## config.mk

```make
export PLATFORM = asap7
export DESIGN_NAME = load_store_unit
export DESIGN_NICKNAME = d
export VERILOG_FILES = /design/src/rtl/load_store_unit.sv
export SDC_FILE = /design/constraint.sdc
export NUM_CORES = 1
export LEC_CHECK = 0
export BUFFER_PORTS_ARGS = -buffer_cell BUFx2_ASAP7_75t_R
export CAP_MARGIN = 30
export CORE_ASPECT_RATIO = 1.4
export CORE_MARGIN = 1.5
export CORE_UTILIZATION = 53
export CORNER = WC
export DETAILED_ROUTE_END_ITERATION = 7
export HOLD_SLACK_MARGIN = 12.0
export PLACE_DENSITY_LB_ADDON = 0.12
export REMOVE_ABC_BUFFERS = 1
export SLEW_MARGIN = 20
export SYNTH_ARGS = -nofsm -noshare
export SYNTH_HDL_FRONTEND = slang
export SYNTH_SLANG_ARGS = --single-unit
```

## constraint.sdc

```tcl
# times in ps, capacitances in fF
create_clock -name clk -period 950 [get_ports clk]
set_input_delay 190 -clock clk [delete_from_list [all_inputs] [get_ports clk]]
set_output_delay 190 -clock clk [all_outputs]
set_load 2 [all_outputs]
```

## src/rtl/load_store_unit.sv

```systemverilog
// Memory-access stage: D-form EA generation, byte/half/word/doubleword loads and stores
// against a 64-bit word-addressed memory. Define LSU_MISALIGN_TRAP_EN to fault misaligned EAs.
module load_store_unit #(
    parameter int ADDR_BITS = 7
) (
    input  logic        clk,
    input  logic        rst_n,
    input  logic        req_valid,
    output logic        req_ready,
    input  logic        req_store,
    input  logic [1:0]  req_size,
    input  logic        req_signed,
    input  logic [63:0] req_base,
    input  logic [15:0] req_disp,
    input  logic [63:0] req_wdata,
    output logic        resp_valid,
    input  logic        resp_ready,
    output logic [63:0] resp_rdata,
    output logic        resp_error,
    output logic        mem_read,
    output logic [63:0] mem_read_address,
    input  logic [63:0] mem_read_data,
    output logic        mem_write,
    output logic [63:0] mem_write_address,
    output logic [63:0] mem_write_data
);

    typedef enum logic [1:0] {
        IDLE  = 2'd0,
        READ  = 2'd1,
        WRITE = 2'd2,
        RESP  = 2'd3
    } state_t;

    state_t               state_q, state_d;
    logic [ADDR_BITS-1:0] idx_q, idx_d;
    logic [63:0]          wr_data_q, wr_data_d;
    logic [63:0]          rdata_q, rdata_d;
    logic                 req_ready_q, req_ready_d;
    logic                 resp_valid_q, resp_valid_d;
    logic                 resp_error_q, resp_error_d;
    logic                 mem_read_q, mem_read_d;
    logic                 mem_write_q, mem_write_d;

    logic [2:0]           off_q, off_d;
    logic [1:0]           size_q, size_d;
    logic                 sgn_q, sgn_d;
    logic                 store_q, store_d;
    logic                 err_q, err_d;
    logic [63:0]          wdata_q, wdata_d;

    logic [63:0]          ea;
    logic [ADDR_BITS+2:0] ea_lo;
    logic [2:0]           amask;
    logic                 range_fault;
    logic                 misalign;
    logic                 fault;

    function automatic logic [2:0] align_mask(input logic [1:0] size);
        case (size)
            2'd0:    align_mask = 3'b000;
            2'd1:    align_mask = 3'b001;
            2'd2:    align_mask = 3'b011;
            default: align_mask = 3'b111;
        endcase
    endfunction

    // Big-endian lanes: shift the addressed byte to the top, then take the top size bytes.
    function automatic logic [63:0] load_extract(input logic [63:0] word, input logic [2:0] off,
                                                 input logic [1:0] size, input logic sgn);
        logic [63:0] shifted;
        shifted = word << {off, 3'b000};
        case (size)
            2'd0:    load_extract = {{56{sgn & shifted[63]}}, shifted[63:56]};
            2'd1:    load_extract = {{48{sgn & shifted[63]}}, shifted[63:48]};
            2'd2:    load_extract = {{32{sgn & shifted[63]}}, shifted[63:32]};
            default: load_extract = shifted;
        endcase
    endfunction

    function automatic logic [63:0] store_merge(input logic [63:0] old, input logic [63:0] wdata,
                                                input logic [2:0] off, input logic [1:0] size);
        logic [63:0] lane_mask;
        logic [63:0] lane_data;
        case (size)
            2'd0: begin
                lane_mask = {8'hFF, 56'd0};
                lane_data = {wdata[7:0], 56'd0};
            end
            2'd1: begin
                lane_mask = {16'hFFFF, 48'd0};
                lane_data = {wdata[15:0], 48'd0};
            end
            2'd2: begin
                lane_mask = {32'hFFFF_FFFF, 32'd0};
                lane_data = {wdata[31:0], 32'd0};
            end
            default: begin
                lane_mask = '1;
                lane_data = wdata;
            end
        endcase
        lane_mask   = lane_mask >> {off, 3'b000};
        lane_data   = lane_data >> {off, 3'b000};
        store_merge = (old & ~lane_mask) | lane_data;
    endfunction

    always_comb begin
        ea          = req_base + {{48{req_disp[15]}}, req_disp};
        amask       = align_mask(req_size);
        range_fault = |(ea >> (ADDR_BITS + 3));
`ifdef LSU_MISALIGN_TRAP_EN
        ea_lo       = ea[ADDR_BITS+2:0];
        misalign    = |(ea[2:0] & amask);
`else
        ea_lo       = {ea[ADDR_BITS+2:3], ea[2:0] & ~amask};
        misalign    = 1'b0;
`endif
        fault       = range_fault | misalign;
    end

    always_comb begin
        state_d   = state_q;
        idx_d     = idx_q;
        wr_data_d = wr_data_q;
        rdata_d   = rdata_q;
        off_d     = off_q;
        size_d    = size_q;
        sgn_d     = sgn_q;
        store_d   = store_q;
        err_d     = err_q;
        wdata_d   = wdata_q;

        case (state_q)
            IDLE: begin
                if (req_valid) begin
                    idx_d   = ea_lo[ADDR_BITS+2:3];
                    off_d   = ea_lo[2:0];
                    size_d  = req_size;
                    sgn_d   = req_signed;
                    store_d = req_store;
                    wdata_d = req_wdata;
                    err_d   = fault;
                    rdata_d = '0;
                    if (fault) begin
                        state_d = RESP;
                    end else if (req_store && req_size == 2'b11) begin
                        // Full doubleword store needs no read-back.
                        wr_data_d = req_wdata;
                        state_d   = WRITE;
                    end else begin
                        state_d = READ;
                    end
                end
            end
            READ: begin
                if (store_q) begin
                    wr_data_d = store_merge(mem_read_data, wdata_q, off_q, size_q);
                    state_d   = WRITE;
                end else begin
                    rdata_d = load_extract(mem_read_data, off_q, size_q, sgn_q);
                    state_d = RESP;
                end
            end
            WRITE: state_d = RESP;
            RESP: begin
                if (resp_ready) begin
                    state_d = IDLE;
                end
            end
            default: state_d = IDLE;
        endcase

        req_ready_d  = (state_d == IDLE);
        resp_valid_d = (state_d == RESP);
        resp_error_d = (state_d == RESP) & err_d;
        mem_read_d   = (state_d == READ);
        mem_write_d  = (state_d == WRITE);
    end

    always_ff @(posedge clk or negedge rst_n) begin
        if (!rst_n) begin
            state_q      <= IDLE;
            idx_q        <= '0;
            wr_data_q    <= '0;
            rdata_q      <= '0;
            req_ready_q  <= 1'b1;
            resp_valid_q <= 1'b0;
            resp_error_q <= 1'b0;
            mem_read_q   <= 1'b0;
            mem_write_q  <= 1'b0;
        end else begin
            state_q      <= state_d;
            idx_q        <= idx_d;
            wr_data_q    <= wr_data_d;
            rdata_q      <= rdata_d;
            req_ready_q  <= req_ready_d;
            resp_valid_q <= resp_valid_d;
            resp_error_q <= resp_error_d;
            mem_read_q   <= mem_read_d;
            mem_write_q  <= mem_write_d;
        end
    end

    // Captured request fields only matter after an accept, so they carry no reset.
    always_ff @(posedge clk) begin
        off_q   <= off_d;
        size_q  <= size_d;
        sgn_q   <= sgn_d;
        store_q <= store_d;
        err_q   <= err_d;
        wdata_q <= wdata_d;
    end

    assign req_ready         = req_ready_q;
    assign resp_valid        = resp_valid_q;
    assign resp_rdata        = rdata_q;
    assign resp_error        = resp_error_q;
    assign mem_read          = mem_read_q;
    assign mem_write         = mem_write_q;
    assign mem_read_address  = {{(64-ADDR_BITS){1'b0}}, idx_q};
    assign mem_write_address = {{(64-ADDR_BITS){1'b0}}, idx_q};
    assign mem_write_data    = wr_data_q;

endmodule

```

# ---- Word-level counts from Yosys, hierarchy flattened
# Cells that the tools add are included.
dict set report totals {
  reg_bits 214
  latchBits 0
  mem_bits_rw 0
  romBits 0
  input_bits 216
  out_inout_bits 261
  elab_cells 76
  n_memories 0
}
dict set report op_classes {
  add_sub_neg 1
  n_mul 0
  div_mod_pow 0
  n_lt_le_gt_ge 0
  n_eq_ne 16
  n_shift 3
  muxes 24
  bitwise_logic 7
  n_reduce_logical 10
}
# operator n
set ops {}
lappend ops {{$mux W64} 10}
lappend ops {{$pmux W64 S3} 2}
lappend ops {{$pmux W64 S2} 2}
lappend ops {{$pmux W56 S3} 1}
lappend ops {{$shr A64 B6 Y64} 2}
lappend ops {{$add A64 B64 Y64} 1}
lappend ops {{$and A64 B64 Y64} 1}
lappend ops {{$not A64 Y64} 1}
lappend ops {{$or A64 B64 Y64} 1}
lappend ops {{$shl A64 B6 Y64} 1}
lappend ops {{$reduce_or A54 Y1} 1}
lappend ops {{$eq A2 B2 Y1 const B} 7}
lappend ops {{$ne A2 B2 Y1 const B} 5}
lappend ops {{$pmux W3 S3} 1}
lappend ops {{$eq A2 B1 Y1 const B} 4}
lappend ops {{$logic_not A2 Y1} 4}
lappend ops {{$mux W2} 4}
lappend ops {{$pmux W2 S4} 1}
lappend ops {{$reduce_and A5 Y1} 1}
lappend ops {{$and A3 B3 Y3} 1}
lappend ops {{$mux W1} 3}
lappend ops {{$not A3 Y3} 1}
lappend ops {{$reduce_and A3 Y1} 1}
lappend ops {{$and A1 B1 Y1} 2}
lappend ops {{other kinds (3)} 3}

# ---- Logic depth before layout (Yosys ltp)
# Gate-level depths: netlist (run 1).
dict set report logic_depth {
  ltp_word 10
  depth_mapped 17
  ltp_nobuf 14
}

# ---- Worst setup path before layout (run 1)
# OpenSTA, ideal clock, no wires.
dict set report synth_path {
  kind {input -> register}
  startpoint {input port req_base[0]}
  endpoint {register wr_data_q[54], in the netlist mem_write_data[54]}
  setup_ps 33.0
  arrival_ps 912.0
  t_required_ps 917.0
  path_slack_ps 5.1
  path_stages 16
  n_path_buf 2
  path_cell_list {AND2x2 FAx1 INVx1 MAJx2 MAJx2 AO21x1 AO221x2 AO21x1 OA21x2 XNOR2x2 AND5x1 AND4x2 AO21x2 BUFx6f AO32x1 BUFx3}
}
dict set report synth_between {
  elab_chain_len 4
}
# element line
set synth_lines {}
lappend synth_lines {{start, declared} 13} ;# input logic [63:0] req_base,
lappend synth_lines {{$add A64 B64 Y64} 109} ;# ea = req_base + {{48{req_disp[15]}}, req_disp};
lappend synth_lines {{$reduce_or A54 Y1} 111} ;# range_fault = |(ea >> (ADDR_BITS + 3));
lappend synth_lines {{$ne A2 B2 Y1 (no line)} n/a}
lappend synth_lines {{$reduce_and A5 Y1 (no line)} n/a}
lappend synth_lines {{end signal, assigned} 195} ;# wr_data_q <= wr_data_d;
lappend synth_lines {{end, declared} 37} ;# logic [63:0] wr_data_q, wr_data_d;
# Every way passes these cells.
# A chain may end at the register's enable or synchronous reset.

# ---- Worst setup path in the final report (run 1)
dict set report layout_path {
  startpoint {input port req_base[0]}
  endpoint {register wr_data_q[29], in the netlist mem_write_data[29]}
}
# Same word-level chain as after synthesis.

==> results of run 1 <==
==> worst reg2reg max path, stage delays in order (launching register included) <==
cell and delay (ps):
DFFHQNx3 160, BUFx5 104, AND2x2 185, AO21x1 55
NAND2x1 72, AO221x1 81, OA21x2 36, AO32x1 36
==> synth_stat cells (14+ instances only) <==
cell type	instances
AND2x2	245
AND3x1	39
AND4x1	18
AND5x1	16
AO21x1	288
AO221x1	53
AO22x1	56
AO32x1	137
AOI211x1	15
AOI21x1	76
AOI22x1	26
BUFx2	368
BUFx3	69
BUFx6f	14
DFFASRHQNx1	142
DFFHQNx1	72
INVx1	255
NAND2x1	187
NOR2x1	96
OA211x2	118
OA21x2	131
OA22x2	22
OAI21x1	66
OAI22x1	20
OR2x2	81
OR3x1	92
OR4x1	84
OR5x1	27
XNOR2x2	60
XOR2x2	31
==> power groups by stage <==
| stage | Clock (mW) | Sequential, mW | Combinational [mW] |
|---|---|---|---|
| after global placement | 0 | 0.434 | 1.17 |
| final | 0.153 | 0.431 | 1.20 |
| after floorplan | 0 | 0.460 | 0.939 |
| after CTS | 0.153 | 0.430 | 1.18 |
| after global routing | 0.159 | 0.436 | 1.24 |
| after detailed placement | 0 | 0.435 | 1.18 |
==> cell families after synthesis <==
| group | count (synthesis) | share of synthesized area (%) |
|---|---|---|
| XOR/XNOR | 94 | 4.43 |
| AND/OR/NAND/NOR | 905 | 24.4 |
| other | 2 | 0.0256 |
| buffers and inverters | 717 | 13.9 |
| AO/OA/AOI/OAI | 1043 | 35.0 |
| flip-flops | 214 | 21.9 |
| adder cells (fa/ha/maj) | 9 | 0.367 |
==> registers in the layout (all words and copies together), names as in the netlist, 2 cells and up <==
signal	flops
off_q	3
resp_rdata	64
idx_q	7
state_q	2
size_q	2
mem_write_data	64
wdata_q	64
==> layer usage <==
layer	GRT usage (%)	vias to the layer above	wire length (µm)	share of wire [%]
M6	0	4	4	0.037
M3	33.9	2722	5580	51
M2	31.8	16400	3280	30
M4	3.99	438	1440	13
M1	-	10900	-	-
M5	5.00	10	593	5.4
M7	0.180	-	14	0.13
==> cell type report <==
cell class,instances,area share (%)
multi-input cells,2051,59.6
flip-flops and latches,214,20.4
repair buffers,520,10.9
inverters,256,3.08
tie cells,256,3.04
well taps,220,1.74
clock buffers,19,1.26
clock inverters,2,0.0436
==> worst max path at each step <==
| stage | startpoint | to | slack (ps) | depth (start not counted) |
|---|---|---|---|---|
| finish | req_base[0] | mem_write_data[29] | 83 | 18 |
| global route | req_base[0] | mem_write_data[29] | 77 | 18 |
| CTS | req_base[0] | mem_write_data[35] | 99 | 18 |
| detailed placement | req_base[0] | mem_write_data[35] | -23 | 17 |
| global placement | req_base[0] | mem_write_data[5] | -19 | 18 |
| floorplan | off_q[0] | resp_rdata[7] | -995 | 9 |
==> metrics by stage <==
| stage | hold slack [ps] | utilization, % | power (mW) |
|---|---|---|---|
| 2_1_floorplan | 76.9 | - | 1.40 |
| 3_3_place_gp | 82.3 | 57.0 | 1.60 |
| 3_5_place_dp | 82.9 | 57.0 | 1.62 |
| 4_1_cts | 81.6 | 57.8 | 1.77 |
| 5_1_grt | 71.9 | 57.8 | 1.84 |
| 6_report | 73.7 | 57.8 | 1.78 |
==> summary.txt, run 1 <==
H-tree depth: 1
dpl cell area: 363 µm²
asr flop ratio synth: 66.4%
Worst path max stage delay: 58 ps
slew margin rel.: 15.4%
Worst R2R Path Depth: 7
Main synth FF type: DFFASRHQNx1
crit start category: input port
row count: 110
Final Hold Vio Count: 0
Longest Clk Path Bufs: 3
CTS Buf Count: 13
status: completed
fin cells: 3,538
global-route wire length before repair: 15,700 µm
core area: 637 µm²
fin area: 368 µm²
WP data arrival: 947 ps
n_diodes: 0
Setup WS pre-CTS: -22.8 ps
pwr dens: 4850 mW/mm²
RR Endpoint: mem_write_data[44]
Setup Buffers After CTS: 0
GRT overflow: 0
HPWL Detailed: 8480 µm
Syn-to-layout area delta: 7.73%
DRC: 0
Crit. End Element: register
synth warn: 1
Reg2Reg Setup Slack: 184 ps
I/O pin count: 477
hold_buf cts: 0
initial cell density of the core: 53.6%
most frequent cells in the layout: BUFx2 (472), AO21x1 (288), INVx1 (250)
Worst VDD drop: 3.08 mV
area of the multi-input gates: 219 µm²
Area contributors post-synth: DFFASRHQNx1 (16%), BUFx2 (7.9%), AO21x1 (7.4%)
chip width: 24.5 µm
worst skew pair latency: 117 ps
nets@finish: 3,529
Tightest Pin Transition: 271 ps
GPL Wtd Cong: 0.676
ANT nets after route: 0
register area share after synthesis: 21.9%
Final Setup Violations: 0
commonest non-fill, non-tap cell in the layout: BUFx2
CTS sink cnt: 214
crit path max fanout: 24
Setup Crit Path Kind: in -> reg
vias per inst: 8.61
Clock Skew: 10.6 ps
cell taking the most area after synthesis: DFFASRHQNx1
max cap viols: 0
P_int: 0.996 mW
post_cts resized: 0
Sw Share: 43.9%
largest net degree at the start of global routing: 81
Synth top area share: 15.8%
sw power: 0.783 mW
CTS tree: built
Comb power frac: 67.3%
Die ar.: 808 µm²
cell mode on critical path: BUFx6f
Fillers: 3,742
max frequency: 1150 MHz
via count: 30,500
WL per Instance: 3.09 µm
clock network power share: 8.6%
CP Buf/Inv Count: 5
Final TNS setup: 0 ps
Synth Area per Inst: 0.114 µm²
Worst Setup Slack, final: 83.0 ps
slowest CP cell: BUFx6f
Worst Path Required: 1030 ps
FF+latch area: 75.0 µm²
Initial DRC Count: 742
Min-Delay Path Class: in -> async
RSZ-0062 raised after global routing: no
clk root buf: BUFx8
Netlist cell types: 59
Seq cells post-synth: 214
Slew Limit Fails: 0
fin crit period: 867 ps
vias in the first global route: 27,200
CP delay by family, top: compound AO/OA/AOI/OAI gates
crit path cell chain: BUFx2 > AND2x2 > FAx1 > INVx1 > MAJx2 > MAJx2 > AOI21x1 > BUFx6f > AO21x2 > BUFx6f > OA21x2 > XNOR2x2 > OA211x2 > OA211x2 > AND4x2 > NAND3x2 > BUFx6f > AO32x1
share of cells above drive strength 1: 39.0%
sequential power share: 24.2%
Port-buffer cells: 362
routed wire length: 10,900 µm
Post-Syn Instances: 2,984
period utilization: 91.3%
R2R Path Start: off_q[0]
GRT Total Usage: 15.5%
router iterations before antenna repair: 4
Post-Syn Area: 341 µm²
Inst Count DP: 3,517
Leak Pwr: 3770 nW
Clk pin slew, worst setup/hold paths: 27 ps
Die H: 33.0 µm
(Power assumes the default switching activity.)
==> run 2: changes to the inputs <==
CORE_UTILIZATION = 63   (was 53)
PLACE_DENSITY = 0.89   (was not set)
PLACE_DENSITY_LB_ADDON = not set   (was 0.12)
RECOVER_POWER = 25   (was not set)
clock period = 1030 ps   (was 950 ps; I/O delays follow)
==> summary.txt, run 2 (synthesis gave the netlist of run 1 again) <==
status: complete, but fails checks
failing checks: max-slew violations
Finished Core Util: 67.2%
max cap viols: 0
commonest non-fill, non-tap cell in the layout: BUFx2
worst skew pair latency: 116 ps
Inst Count DP: 3,394
GRT Total Usage: 16.9%
Slew Limit Fails: 145
GRT overflow: 0
Clock Skew: 11.6 ps
fin crit period: 909 ps
dpl cell area: 354 µm²
core area: 536 µm²
WP data arrival: 989 ps
CTS Buf Count: 13
Reg2Reg Setup Slack: 233 ps
RSZ-0062 raised after global routing: no
row count: 101
Worst R2R Path Depth: 8
Die ar.: 693 µm²
most frequent cells in the layout: BUFx2 (392), AO21x1 (288), INVx1 (252)
CTS sink cnt: 214
vias in the first global route: 27,300
nets@finish: 3,432
Hold WS: 79.5 ps
fin area: 360 µm²
chip width: 22.7 µm
pwr dens: 4540 mW/mm²
Clk pin slew, worst setup/hold paths: 21 ps
post_cts resized: 0
H-tree depth: 1
clk root buf: BUFx8
hold worst-path end: resp_error
I/O pin count: 477
via count: 30,300
router iterations before antenna repair: 7
DRC: 0
initial cell density of the core: 63.7%
hold depth: 1
slew margin rel.: -78.3%
Setup Buffers After CTS: 0
period utilization: 88.3%
Die H: 30.5 µm
crit start category: input port
Final Setup Violations: 0
Syn-to-layout area delta: 5.53%
Setup Crit Path Kind: in -> reg
RR Endpoint: mem_write_data[13]
Longest Clk Path Bufs: 3
Leak Pwr: 3650 nW
Min-Delay Path Class: reg -> reg
Tightest Pin Transition: 570 ps
routed wire length: 10,300 µm
share of cells above drive strength 1: 37.1%
Crit. End Element: register
Worst VDD drop: 2.49 mV
Worst Path Required: 1110 ps
global-route wire length before repair: 15,000 µm
Port-buffer cells: 362
WL per Instance: 3.00 µm
hold_buf cts: 0
largest net degree at the start of global routing: 85
vias per inst: 8.86
R2R Path Start: store_q
n_diodes: 0
CTS tree: built
max frequency: 1100 MHz
crit path max fanout: 31
ANT nets after route: 0
fin cells: 3,423
HPWL Detailed: 7870 µm
GPL Wtd Cong: 0.701
Initial DRC Count: 1,049
hold_sp: err_q
Final Hold Vio Count: 0
-- run 2: area by class of cell --
type	count	area [µm²]
Multi-Input combinational cell	2051	219
Fill cell	2742	176
Sequential cell	214	75.0
Timing Repair Buffer	423	33.3
Inverter	256	11.3
Tie cell	256	11.2
Tap cell	202	5.89
Clock buffer	18	4.14
Clock inverter	3	0.437
-- run 2: per-stage QoR --
stage	TNS [ps]	power (mW)	setup WS (ps)
2_1_floorplan	-112109	1.29	-915
3_3_place_gp	0	1.45	22.3
3_5_place_dp	0	1.47	19.4
4_1_cts	0	1.60	138
5_1_grt	0	1.68	112
6_report	0	1.63	121
-- run 2: worst max path at each step --
stage,startpoint,end,slack (ps),cells after the start
floorplan,off_q[0],resp_rdata[7],-915,9
global placement,req_base[0],mem_write_data[16],22,16
detailed placement,req_base[0],mem_write_data[0],19,16
CTS,req_base[0],mem_write_data[13],138,16
global route,req_base[0],mem_write_data[37],112,16
finish,req_base[0],mem_write_data[16],121,16
-- run 2: power breakdown --
group	switching [mW]	leakage, nW	internal, mW
sequential	0.0715	541	0.327
combinational	0.579	3020	0.521
clock	0.0670	90.8	0.0657
-- run 2: per-layer routing --
layer | routed length (µm) | GRT usage, %
M2 | 2650 | 33.4
M5 | 779 | 7.68
M7 | 31 | 0.467
M3 | 5000 | 35.3
M6 | 11 | 0.0178
M4 | 1800 | 5.60
-- run 2: worst max-delay path, cell delays in order --
cell	delay, ps
BUFx2	28
AND2x2	35
FAx1	44
INVx1	26
MAJx2	46
MAJx2	53
AOI21x1	55
OR3x1	42
AND5x1	62
AND5x1	66
AND5x2	50
AND5x1	66
AND3x4	52
AO21x2	41
BUFx6f	42
AO32x1	52
==> run 3: changes to the inputs <==
CORE_UTILIZATION = 53   (was 63)
PLACE_DENSITY = 0.8   (was 0.89)
clock period = 770 ps   (was 1030 ps; I/O delays follow)
==> summary.txt, run 3 (synthesis gave the netlist of run 1 again) <==
RSZ-0062 raised after global routing: yes
Setup Crit Path Kind: in -> reg
Port-buffer cells: 362
Min-Delay Path Class: in -> reg
global-route wire length before repair: 15,400 µm
CTS sink cnt: 214
Crit. End Element: register
HPWL Detailed: 8280 µm
core area: 637 µm²
I/O pin count: 477
GPL Wtd Cong: 0.633
Die ar.: 808 µm²
initial cell density of the core: 53.6%
largest net degree at the start of global routing: 81
Final Setup Violations: 66
Tightest Pin Transition: 504 ps
Clk pin slew, worst setup/hold paths: 27 ps
Hold WS: 64.6 ps
Worst Path Required: 855 ps
slew margin rel.: -57.6%
area of the multi-input gates: 220 µm²
status: complete, but fails checks
crit start category: input port
crit path max fanout: 33
clk root buf: BUFx8
FF+latch area: 75.0 µm²
GRT Total Usage: 15.1%
Reg2Reg Setup Slack: 61 ps
Final TNS setup: -1266 ps
CTS Buf Count: 14
DRC: 0
fin crit period: 798 ps
routed wire length: 10,700 µm
nets@finish: 3,825
WP data arrival: 884 ps
period utilization: 104%
max cap viols: 0
n_diodes: 0
failing checks: max-slew violations, negative setup slack
Finished Core Util: 62.2%
Leak Pwr: 4340 nW
Clock Skew: 14.8 ps
router iterations before antenna repair: 5
pwr dens: 5650 mW/mm²
GRT overflow: 0
Final Hold Vio Count: 0
Worst VDD drop: 4.47 mV
H-tree depth: 1
Syn-to-layout area delta: 16.0%
Longest Clk Path Bufs: 3
CTS tree: built
share of cells above drive strength 1: 44.2%
Die H: 33.0 µm
most frequent cells in the layout: BUFx2 (688), AO21x1 (286), INVx1 (251)
chip width: 24.5 µm
Initial DRC Count: 841
Worst Setup Slack, final: -28.5 ps
vias in the first global route: 27,600
vias per inst: 8.13
Fillers: 3,443
row count: 110
commonest non-fill, non-tap cell in the layout: BUFx2
Slew Limit Fails: 114
max frequency: 1250 MHz
Final Power: 2.24 mW
WL per Instance: 2.78 µm
ANT nets after route: 0
worst skew pair latency: 122 ps
via count: 31,200
run 3: final timing paths:
| kind | from | to | cells past startpoint |
|---|---|---|---|
| max in group asynchronous | rst_n | mem_write_data[55] | 2 |
| min in group asynchronous | rst_n | mem_write_data[50] | 1 |
| worst min-delay path | req_wdata[35] | wdata_q[35] | 2 |
| worst max register to register | state_q[0] | mem_write_data[27] | 11 |
| worst min register to register | err_q | resp_error | 1 |
| worst max-delay path | req_disp[0] | mem_write_data[42] | 16 |
run 3: area by class of cell:
cell class / count / area share, %
clock inverter: 4 / 0.158
tap: 220 / 1.62
clock buffer: 20 / 1.33
multi-input combinational: 2051 / 55.5
tie: 256 / 2.83
sequential: 214 / 18.9
inverter: 256 / 2.86
timing repair buffer: 815 / 16.8
run 3: power by group:
part           switching [mW]  leakage, nW  total [mW]  internal, mW
registers              0.0760          541       0.514         0.437
logic                   0.792         3680        1.51         0.716
clock network          0.0976          120       0.212         0.114
run 3: critical path, stage by stage:
cell	delay, ps
BUFx12f	20
BUFx2	29
AO222x2	69
AND5x2	42
OA211x2	62
BUFx3	35
NOR2x1	28
OA211x2	60
BUFx2	41
OA21x2	36
OA211x2	37
OA211x2	37
AND4x2	68
AO21x2	52
BUFx12f	38
AO32x1	51
run 3: timing repair:
item,in CTS,in global routing
pin swaps,69,35
setup buffers,5,3
endpoints found under the setup margin,70,66
hold buffers,0,0
resized for setup,60,3
cloned,8,0
run 3: through the flow:
step,setup WS [ps],instances,instance area (µm²)
2_1_floorplan,-1175,2777,316
5_1_grt,-30.4,3836,396
4_1_cts,-14.7,3829,395
3_3_place_gp,-165,3792,385
6_report,-28.5,3836,396
3_5_place_dp,-171,3792,385
run 3: routing by layer:
layer	global-route usage, %	up-vias	part of all wire, %	routed length [µm]
M1	-	11500	-	-
M2	31.3	16400	28	2980
M3	32.0	2948	49	5270
M4	4.77	388	17	1800
M5	5.05	18	5.6	602
M6	0.00775	6	0.094	10
M7	0.180	-	0.15	16
